`src/rtl/led_bank_loader.sv`:
```
// Command front-end for a bank of dffr_dis_led cells: turns write/set/clear/rotate
// commands into registered per-bit load (dis=0) / hold (dis=1) cycles on the bank.
module led_bank_loader #(
    parameter int WIDTH = 8,
    parameter int DIV   = 4,
    parameter int STEPW = 4
) (
    input  logic             clk_i,
    input  logic             rst_ni,
    input  logic             valid_i,
    output logic             ready_o,
    input  logic [1:0]       op_i,
    input  logic [WIDTH-1:0] data_i,
    input  logic [WIDTH-1:0] mask_i,
    input  logic [STEPW-1:0] steps_i,
    input  logic             abort_i,
    input  logic [WIDTH-1:0] q_i,
    output logic [WIDTH-1:0] d_o,
    output logic [WIDTH-1:0] dis_o,
    output logic             busy_o
);

    localparam int PW = (DIV > 1) ? $clog2(DIV) : 1;
    localparam logic [PW-1:0] PRESC_RELOAD = PW'(DIV - 1);

    typedef enum logic [1:0] {
        IDLE = 2'd0,
        EXEC = 2'd1,
        ROT  = 2'd2
    } state_t;

    state_t            state_reg, state_next;
    logic [PW-1:0]     presc_reg, presc_next;
    logic [STEPW-1:0]  remaining_reg, remaining_next;
    logic [WIDTH-1:0]  d_reg, d_next;
    logic [WIDTH-1:0]  dis_reg, dis_next;
    logic              ready_reg, ready_next;
    logic              busy_reg, busy_next;

    logic              tick;
    logic [WIDTH-1:0]  bank_now;
    logic [WIDTH-1:0]  bank_rot;

    // During a tick the bank is about to capture d_reg, so the next rotate step must
    // start from that value rather than from the not-yet-updated q_i (matters for DIV=1).
    assign tick     = (state_reg == ROT) && (presc_reg == '0);
    assign bank_now = tick ? d_reg : q_i;
    assign bank_rot = {bank_now[WIDTH-2:0], bank_now[WIDTH-1]};

    always_comb begin
        state_next     = state_reg;
        presc_next     = presc_reg;
        remaining_next = remaining_reg;
        d_next         = '0;
        dis_next       = '1;
        ready_next     = 1'b0;
        busy_next      = 1'b1;

        case (state_reg)
            IDLE: begin
                if (valid_i) begin
                    case (op_i)
                        2'b00: begin
                            state_next = EXEC;
                            d_next     = data_i;
                            dis_next   = ~mask_i;
                        end
                        2'b01: begin
                            state_next = EXEC;
                            d_next     = '1;
                            dis_next   = ~data_i;
                        end
                        2'b10: begin
                            state_next = EXEC;
                            d_next     = '0;
                            dis_next   = ~data_i;
                        end
                        default: begin
                            if (steps_i == '0) begin
                                state_next = EXEC;
                            end else begin
                                state_next     = ROT;
                                presc_next     = PRESC_RELOAD;
                                remaining_next = steps_i;
                            end
                        end
                    endcase
                end
            end
            EXEC: begin
                state_next = IDLE;
            end
            ROT: begin
                if (tick) begin
                    presc_next     = PRESC_RELOAD;
                    remaining_next = remaining_reg - STEPW'(1);
                    if (remaining_reg == STEPW'(1)) begin
                        state_next = IDLE;
                    end
                end else begin
                    presc_next = presc_reg - PW'(1);
                end
                if (abort_i) begin
                    state_next = IDLE;
                end
            end
            default: begin
                state_next = IDLE;
            end
        endcase

        // Outputs are registered, so the load pattern is prepared one cycle ahead.
        if (state_next == ROT && presc_next == '0) begin
            d_next   = bank_rot;
            dis_next = '0;
        end
        if (state_next == IDLE) begin
            ready_next = 1'b1;
            busy_next  = 1'b0;
        end
    end

    always_ff @(posedge clk_i or negedge rst_ni) begin
        if (!rst_ni) begin
            state_reg     <= IDLE;
            presc_reg     <= '0;
            remaining_reg <= '0;
            d_reg         <= '0;
            dis_reg       <= '1;
            ready_reg     <= 1'b1;
            busy_reg      <= 1'b0;
        end else begin
            state_reg     <= state_next;
            presc_reg     <= presc_next;
            remaining_reg <= remaining_next;
            d_reg         <= d_next;
            dis_reg       <= dis_next;
            ready_reg     <= ready_next;
            busy_reg      <= busy_next;
        end
    end

    assign d_o     = d_reg;
    assign dis_o   = dis_reg;
    assign ready_o = ready_reg;
    assign busy_o  = busy_reg;

endmodule
```
`config.mk`:
```
export PLATFORM = asap7
export DESIGN_NAME = led_bank_loader
export DESIGN_NICKNAME = d
export VERILOG_FILES = /design/src/rtl/led_bank_loader.sv
export SDC_FILE = /design/constraint.sdc
export NUM_CORES = 1
export LEC_CHECK = 0
export ABC_AREA = 1
export BUFFER_PORTS_ARGS = -buffer_cell BUFx3_ASAP7_75t_R
export CAP_MARGIN = 5
export CORE_UTILIZATION = 40
export CORNER = TC
export CTS_BUF_LIST = BUFx8_ASAP7_75t_R
export DETAILED_ROUTE_END_ITERATION = 10
export SETUP_SLACK_MARGIN = 15.0
export SLEW_MARGIN = 10
export SYNTH_ARGS = -nofsm -noshare
export SYNTH_HDL_FRONTEND = slang
export SYNTH_SLANG_ARGS = --single-unit
```
`constraint.sdc`:
```
# times in ps, capacitances in fF
create_clock -name clk_i -period 350 [get_ports clk_i]
set_input_delay 52.5 -clock clk_i [delete_from_list [all_inputs] [get_ports clk_i]]
set_output_delay 52.5 -clock clk_i [all_outputs]
set_load 2 [all_outputs]
```
==> metrics.csv, run 1 <==
metric;value;unit
Placed Instance Area;30.9;sq um
crit path launch;state_reg[0]$_DFF_PN0_;
GRT Total Usage;6.04;%
Worst slew margin;71.2;%
Fin. Hold Viols;0;
leakage power;23.4;nW
Layout Nets;306;
root buffer cell;BUFx8;
Pwr Density;7940;mW/mm^2
slowest CP cell;DFFASRHQNx1;
first-pass GRT wire length;741;um
Tmin final;290;ps
DR pass1 iterations;3;
fin area;31.4;sq um
TNS Setup;0;ps
CP Max Fanout;16;
crit path capture type;flip-flop;
top-count cell post-synth;INVx1;
violation count after the first detailed-route iteration;9;
Clock Path Buffers;2;
ratio of cells with drive above 1 in the final layout;33.7;%
worst vdd ir;2.26;mV
DRT M2 WL;166;um
combinational family with the most area after synthesis;simple AND/OR/NAND/NOR gates;
Arr. time, crit path;321;ps
Vias;1708;
area growth from synthesis to layout;31.1;%
compound-gate portion of the synthesized area;19.9;%
Hold Path Class;in -> async;
logic gate share of total power;37.7;%
Routed Antenna Nets;0;
final clock skew;1.85;ps
delay-heaviest family, CP;simple AND/OR/NAND/NOR gates;
Vias/cell;5.24;
final core utilization;54.1;%
Data required, critical path;380;ps
DR DRC count;0;
starting density of the core;41.3;%
ys async rst share;100;%
final hold slack;15.3;ps
crit-path cells;NAND2x2 > NOR2x1 > OAI21x1 > NOR2x1 > NAND2x2 > AND2x2;
die area;94.8;sq um
largest cells by area after synthesis;DFFASRHQNx1 41%, NAND2x1 9.5%, INVx1 8.0%;
Syn Inst Count;194;
vias in the first global route;1687;
RSZ-0062 raised after global routing;false;
CP max stage delay;84;ps
Setup Crit Path Kind;reg -> reg;
total grt overflow;0;
largest net degree at the start of global routing;27;
Port Buffers;51;
RR Startpoint;state_reg[0]$_DFF_PN0_;
Switching Power;0.0852;mW
Die Height;9.74;um
Yosys warnings;1;
# rows;28;
Skew-Pair Late Insertion Delay;46;ps
Seq/Total Area, Yosys;41.2;%
depth of the CTS H-tree;1;
status;completed;
P_int;0.164;mW
Final period util;82.9;%
Mean Syn Cell Area;0.123;sq um
sw frac;34.2;%
post-CTS setup buffer count;0;
CTS Buf Count;3;
count of different cell masters after synthesis;21;
XOR/XNOR Fraction of Synth Area;2.01;%
Flop pwr share;40.2;%
M4 WL post-DR;41;um
post_cts resized;0;
Clock Pin Slew Worst Setup and Hold Paths;17;ps
Worst-Margin Slew;92.1;ps
Detailed Route WL;443;um
post-synthesis cell area;23.9;sq um
diode count;0;
post-synthesis adder-cell area fraction;0;%
Final setup viols;0;
gp weighted congestion;0.525;
Synth top cells by count;44 x INVx1, 26 x DFFASRHQNx1, 26 x NAND2x1, 16 x AO21x1;
Synth area leader;DFFASRHQNx1;
Max-Cap Viols;0;
io pins;52;
CORE AREA;58.0;sq um
top-area cell type share of the netlist area;41.2;%
die width;9.74;um
M3 routed WL;211;um
HPWL Detailed;358;um
simple logic cell fraction of the synthesized area;26.1;%
Final Total Pwr;0.249;mW
CTS tree;done;
CTS Sinks;26;
Slew Limit Fails;0;
Crit path buffers/inverters;0;
highest routed metal layer;M5;
ys flop type;DFFASRHQNx1;
Worst Setup Start Kind;flip-flop;
Hold Buf Count CTS;0;
Max Fclk;3440;MHz
register bit total from synthesis;26;
wire per inst;1.36;um
clock share of power;22.0;%
cell usage in the layout, fill, tap and decap left out, types with 2 or more instances in the layout:
master,Yosys,routed
AND2x4,2,2
BUFx3,0,53
INVx2,3,3
OA21x2,11,11
INVx1,44,44
NOR2x1,13,13
TIEHIx1,1,26
DFFASRHQNx1,26,26
NAND2x2,4,4
XOR2x2,3,3
NAND2x1,26,26
OAI21x1,13,13
BUFx8,0,3
OR3x1,8,8
AND2x2,10,10
AO21x1,16,16
AOI21x1,5,5
routing by layer:
metal	up-vias	GRT usage, %
M4	34	2.61
M1	711	-
M2	881	12.5
M5	0	2.68
M6	0	0
M7	-	0
M3	82	11.8
final cells by class:
cell class                 count  area [sq um]
fill                         366          26.6
multi-input combinational    115          11.5
sequential                    26          9.86
timing repair buffer          53          4.64
inverter                      47          2.10
tap                           56          1.63
tie                           26          1.14
clock buffer                   3         0.525
logic make-up after synthesis:
kind of cell              Yosys count
xor gates and xnor gates            3
and+or+nand+nor                    66
other                               1
AOI/OAI and AO/OA                  46
buffers and inverters              52
DFF                                26
metrics by stage:
stage | worst slack, ps | cells
finish | 59.7 | 326
global route | 48.7 | 326
CTS | 57.9 | 326
detailed placement | 57.4 | 323
global placement | 61.4 | 323
floorplan | 81.1 | 219
power groups by stage:
| stage | combinational [mW] | sequential [mW] | clock, mW |
|---|---|---|---|
| after floorplan | 0.0709 | 0.101 | 0 |
| after global placement | 0.0947 | 0.102 | 0 |
| after detailed placement | 0.0947 | 0.102 | 0 |
| after CTS | 0.0949 | 0.100 | 0.0563 |
| after global routing | 0.0996 | 0.101 | 0.0584 |
| final | 0.0941 | 0.100 | 0.0550 |
worst paths after layout:
path                            slack, ps                           end  depth (start not counted)
worst min-delay path                   15              d_o[5]$_DFF_PN0_                          1
max in group asynchronous             285             ready_o$_DFF_PN1_                          1
worst max register to register         60            dis_o[4]$_DFF_PN1_                          6
worst max-delay path                   60            dis_o[4]$_DFF_PN1_                          6
worst min register to register         76              d_o[7]$_DFF_PN0_                          2
min in group clk_i                     28  remaining_reg[1]$_DFFE_PN0P_                          3
worst reg2reg max path, delay by kind of cell, from the launching register on:
family          cells  stage delay (ps)
flops               1               84
compound gates      1               18
simple gates        5              173
No activity file was read; power rests on OpenSTA's default activity.
==> inputs of run 2 (changes only) <==
clock period = 295 ps   (was 350 ps; I/O delays follow)
==> metrics.csv, run 2 (synthesis results as in run 1) <==
metric;value;unit
most frequent cells in the layout;55 x BUFx3, 44 x INVx1, 26 x NAND2x1, 26 x DFFASRHQNx1, 26 x TIEHIx1;
CTS Sinks;26;
post_cts resized;0;
Vias/cell;5.27;
root buffer cell;BUFx8;
Tmin final;271;ps
DR DRC count;0;
DR pass1 iterations;2;
Placed Instance Area;31.0;sq um
Hold Path Class;in -> async;
# fillers;369;
die area;94.8;sq um
Setup Crit Path Kind;reg -> reg;
Routed Antenna Nets;0;
worst vdd ir;3.21;mV
M3 routed WL;204;um
Data required, critical path;326;ps
multi-input logic area;11.5;sq um
Worst Setup Start Kind;flip-flop;
Detailed Route WL;434;um
CORE AREA;58.0;sq um
Final Total Pwr;0.309;mW
GRT Total Usage;6.09;%
RSZ-0062 raised after global routing;true;
Port Buffers;51;
area growth from synthesis to layout;32.6;%
Max-Cap Viols;0;
Die Height;9.74;um
first-pass GRT wire length;746;um
crit path capture type;flip-flop;
Arr. time, crit path;302;ps
final core utilization;54.8;%
die width;9.74;um
Clock Path Buffers;2;
commonest non-fill, non-tap cell in the layout;BUFx3;
violation count after the first detailed-route iteration;34;
wire per inst;1.32;um
Worst-Margin Slew;90.0;ps
vias in the first global route;1736;
ratio of cells with drive above 1 in the final layout;34.4;%
HPWL Detailed;355;um
CTS tree;done;
worst setup slack after layout;24.4;ps
final clock skew;2.17;ps
Skew-Pair Late Insertion Delay;46;ps
gp weighted congestion;0.524;
Clock Pin Slew Worst Setup and Hold Paths;18;ps
crit-path cells;INVx2 > NOR2x2 > NAND2x2 > OAI21x1 > NOR2x1 > NAND2x2 > AND2x2;
Slew Limit Fails;0;
Fin. Hold Viols;0;
starting density of the core;41.3;%
leakage power;23.9;nW
M4 WL post-DR;36;um
largest net degree at the start of global routing;27;
final hold slack;6.97;ps
fin area;31.7;sq um
TNS Setup;0;ps
Reg area;9.86;sq um
CP max stage delay;81;ps
final non-filler cell total;329;
diode count;0;
# rows;28;
Worst slew margin;71.9;%
Placement Setup Slack;22.7;ps
CP dominant cell by count;NAND2x2;
CTS Buf Count;3;
status;completed;
CP Max Fanout;16;
DRT M2 WL;165;um
slowest CP cell;DFFASRHQNx1;
depth of the CTS H-tree;1;
Pwr Density;9730;mW/mm^2
Final setup viols;0;
total grt overflow;0;
Layout Nets;308;
Max Fclk;3700;MHz
Final period util;91.7;%
# placed instances;324;
io pins;52;
Vias;1735;
-- run 2: cell count changes in the layout (fill, tap and decap cells not counted), sizes merged --
cell	before	now
BUF	56	59
-- run 2: path summary, 6_finish.rpt --
path / cells after the start / slack (ps) / end / from
max in group asynchronous: 1 / 242 / ready_o$_DFF_PN1_ / rst_ni
worst min register to register: 2 / 74 / d_o[0]$_DFF_PN0_ / d_o[7]$_DFF_PN0_
worst max register to register: 7 / 24 / dis_o[7]$_DFF_PN1_ / state_reg[0]$_DFF_PN0_
worst min-delay path: 1 / 7 / presc_reg[0]$_DFF_PN0_ / rst_ni
worst max-delay path: 7 / 24 / dis_o[7]$_DFF_PN1_ / state_reg[0]$_DFF_PN0_
min in group clk_i: 3 / 20 / remaining_reg[1]$_DFFE_PN0P_ / steps_i[1]
-- run 2: per-layer routing --
layer  vias up  global-route usage (%)  share of wire, %
M1         716                       -                 -
M2         904                    12.8                38
M3          85                    11.6                47
M4          30                    2.61               8.3
M5           0                    2.95               6.2
M6           0                       0                 0
M7           -                       0                 0
-- run 2: power by group --
group	switching, mW	internal [mW]
clock network	0.0314	0.0461
registers	0.0117	0.107
logic	0.0590	0.0534
-- run 2: repair_timing --
item | 4_1_cts | 5_1_grt
hold buffers | 0 | 0
setup buffers | 0 | 1
setup endpoints to repair | 0 | 8
-- run 2: cell type report --
type,count,area share (%)
Clock buffer,4,2.20
Inverter,47,6.61
Multi-Input combinational cell,115,36.2
Sequential cell,26,31.1
Tap cell,56,5.14
Tie cell,26,3.58
Timing Repair Buffer,55,15.2
-- run 2: worst max-delay path, delay by kind of cell, from the launching register on --
family	cells	cell delay, ps
flip-flops	1	81
AND/OR/NAND/NOR	5	131
AO/OA/AOI/OAI	1	23
buffers and inverters	1	17
==> inputs of run 3 (changes only) <==
ABC_AREA = default   (was 1)
CAP_MARGIN = default   (was 5)
CORE_UTILIZATION = 51   (was 40)
PLACE_DENSITY = 0.79   (was default)
==> metrics.csv, run 3 <==
metric;value;unit
Arr. time, crit path;291;ps
CTS tree;done;
leakage power;21.9;nW
commonest non-fill, non-tap cell in the layout;BUFx3;
CP Max Fanout;9;
Skew-Pair Late Insertion Delay;45;ps
Max-Cap Viols;0;
depth of the CTS H-tree;1;
area growth from synthesis to layout;30.5;%
Hold Buf Count CTS;0;
io pins;52;
Layout Nets;281;
Hold Path Class;in -> async;
total grt overflow;0;
multi-input logic area;10.3;sq um
# fillers;279;
wire per inst;1.47;um
most frequent cells in the layout;53 x BUFx3, 40 x INVx1, 26 x DFFASRHQNx1, 26 x TIEHIx1, 12 x AND2x2;
Setup Crit Path Kind;reg -> reg;
Vias/cell;5.74;
status;completed;
Worst slew margin;66.8;%
HPWL Detailed;352;um
post_cts resized;0;
Clock Path Buffers;2;
first-pass GRT wire length;707;um
largest net degree at the start of global routing;27;
DR pass1 iterations;2;
starting density of the core;52.7;%
Port Buffers;51;
root buffer cell;BUFx8;
die area;75.2;sq um
RSZ-0062 raised after global routing;false;
count of different cell masters after synthesis;24;
Data required, critical path;320;ps
post-CTS setup buffer count;0;
Slew Limit Fails;0;
Routed Antenna Nets;0;
Clock Pin Slew Worst Setup and Hold Paths;17;ps
Fin. Hold Viols;0;
gp weighted congestion;0.487;
Yosys warnings;1;
vias in the first global route;1681;
CTS Sinks;26;
largest cells by area after synthesis;DFFASRHQNx1 43%, INVx1 7.7%, AO22x1 5.2%;
top-area cell type share of the netlist area;43.4;%
crit path capture type;flip-flop;
ys flop type;DFFASRHQNx1;
Detailed Route WL;430;um
Mean Syn Cell Area;0.132;sq um
Vias;1682;
Reg area;9.86;sq um
Syn Inst Count;172;
Final Total Pwr;0.292;mW
# rows;24;
RR Startpoint;state_reg[0]$_DFF_PN0_;
Synth area leader;DFFASRHQNx1;
TNS Setup;0;ps
Final period util;90.2;%
register bit total from synthesis;26;
ys async rst share;100;%
worst vdd ir;2.28;mV
post-synthesis cell area;22.7;sq um
CTS Buf Count;3;
CORE AREA;43.0;sq um
Worst Setup Start Kind;flip-flop;
top-count cell post-synth;INVx1;
crit path launch;state_reg[0]$_DFF_PN0_;
diode count;0;
GRT Total Usage;7.26;%
Tmin final;266;ps
final clock skew;1.51;ps
Die Height;8.67;um
Max Fclk;3760;MHz
Pwr Density;9850;mW/mm^2
DR DRC count;0;
Worst-Margin Slew;106;ps
violation count after the first detailed-route iteration;20;
ratio of cells with drive above 1 in the final layout;30.2;%
Final setup viols;0;
die width;8.67;um
Synth top cells by count;40 x INVx1, 26 x DFFASRHQNx1, 12 x AND2x2, 10 x AO21x1;
Seq/Total Area, Yosys;43.4;%
run 3: path summary, 6_finish.rpt:
path                                                endpoint  slack, ps  depth (start not counted)
worst max-delay path                      dis_o[4]$_DFF_PN1_         29                          4
worst min-delay path                        d_o[1]$_DFF_PN0_          2                          1
worst max register to register            dis_o[4]$_DFF_PN1_         29                          4
worst min register to register  remaining_reg[3]$_DFFE_PN0P_         65                          1
max in group asynchronous                 dis_o[6]$_DFF_PN1_        238                          1
min in group clk_i                          d_o[6]$_DFF_PN0_         19                          3
run 3: layout make-up:
class / count / share of cell area (%)
Tie cell: 26 / 3.84
Tap cell: 48 / 4.72
Multi-Input combinational cell: 97 / 34.8
Clock buffer: 3 / 1.77
Timing Repair Buffer: 53 / 15.6
Inverter: 40 / 5.91
Sequential cell: 26 / 33.3
run 3: through the flow:
stage / hold WS [ps] / std cells / util [%] / instance area, sq um / setup WS (ps)
floorplan: 17.6 / 197 / - / 23.8 / 43.3
global placement: 56.0 / 290 / 67.6 / 29.1 / 35.3
detailed placement: 56.6 / 290 / 67.6 / 29.1 / 32.7
CTS: 5.78 / 293 / 68.8 / 29.6 / 31.1
global route: 3.59 / 293 / 68.8 / 29.6 / 18.8
finish: 2.12 / 293 / 68.8 / 29.6 / 29.0
run 3: critical path, stage by stage (launching register included):
cell and delay, ps:
DFFASRHQNx1 83, INVx1 27, OR3x1 44, NOR3x1 64, AOI21x1 25
run 3: routing by layer:
metal  routed length (um)  track usage, %
M2                    146            15.5
M5                     39            4.75
M4                     46            2.27
M6                      0               0
M3                    197            13.3
M7                      0               0
run 3: kinds of logic after synthesis:
family / after synthesis / synth area share [%]
buf+inv: 48 / 10.9
compound gates: 45 / 23.2
flops: 26 / 43.4
other cells: 1 / 0.193
simple gates: 50 / 20.8
xor+xnor: 2 / 1.41
run 3: report_power, final:
part	total (mW)	internal (mW)	switching (mW)
sequential	0.126	0.110	0.0152
clock	0.0643	0.0349	0.0295
combinational	0.102	0.0503	0.0515
total	0.292	0.196	0.0962
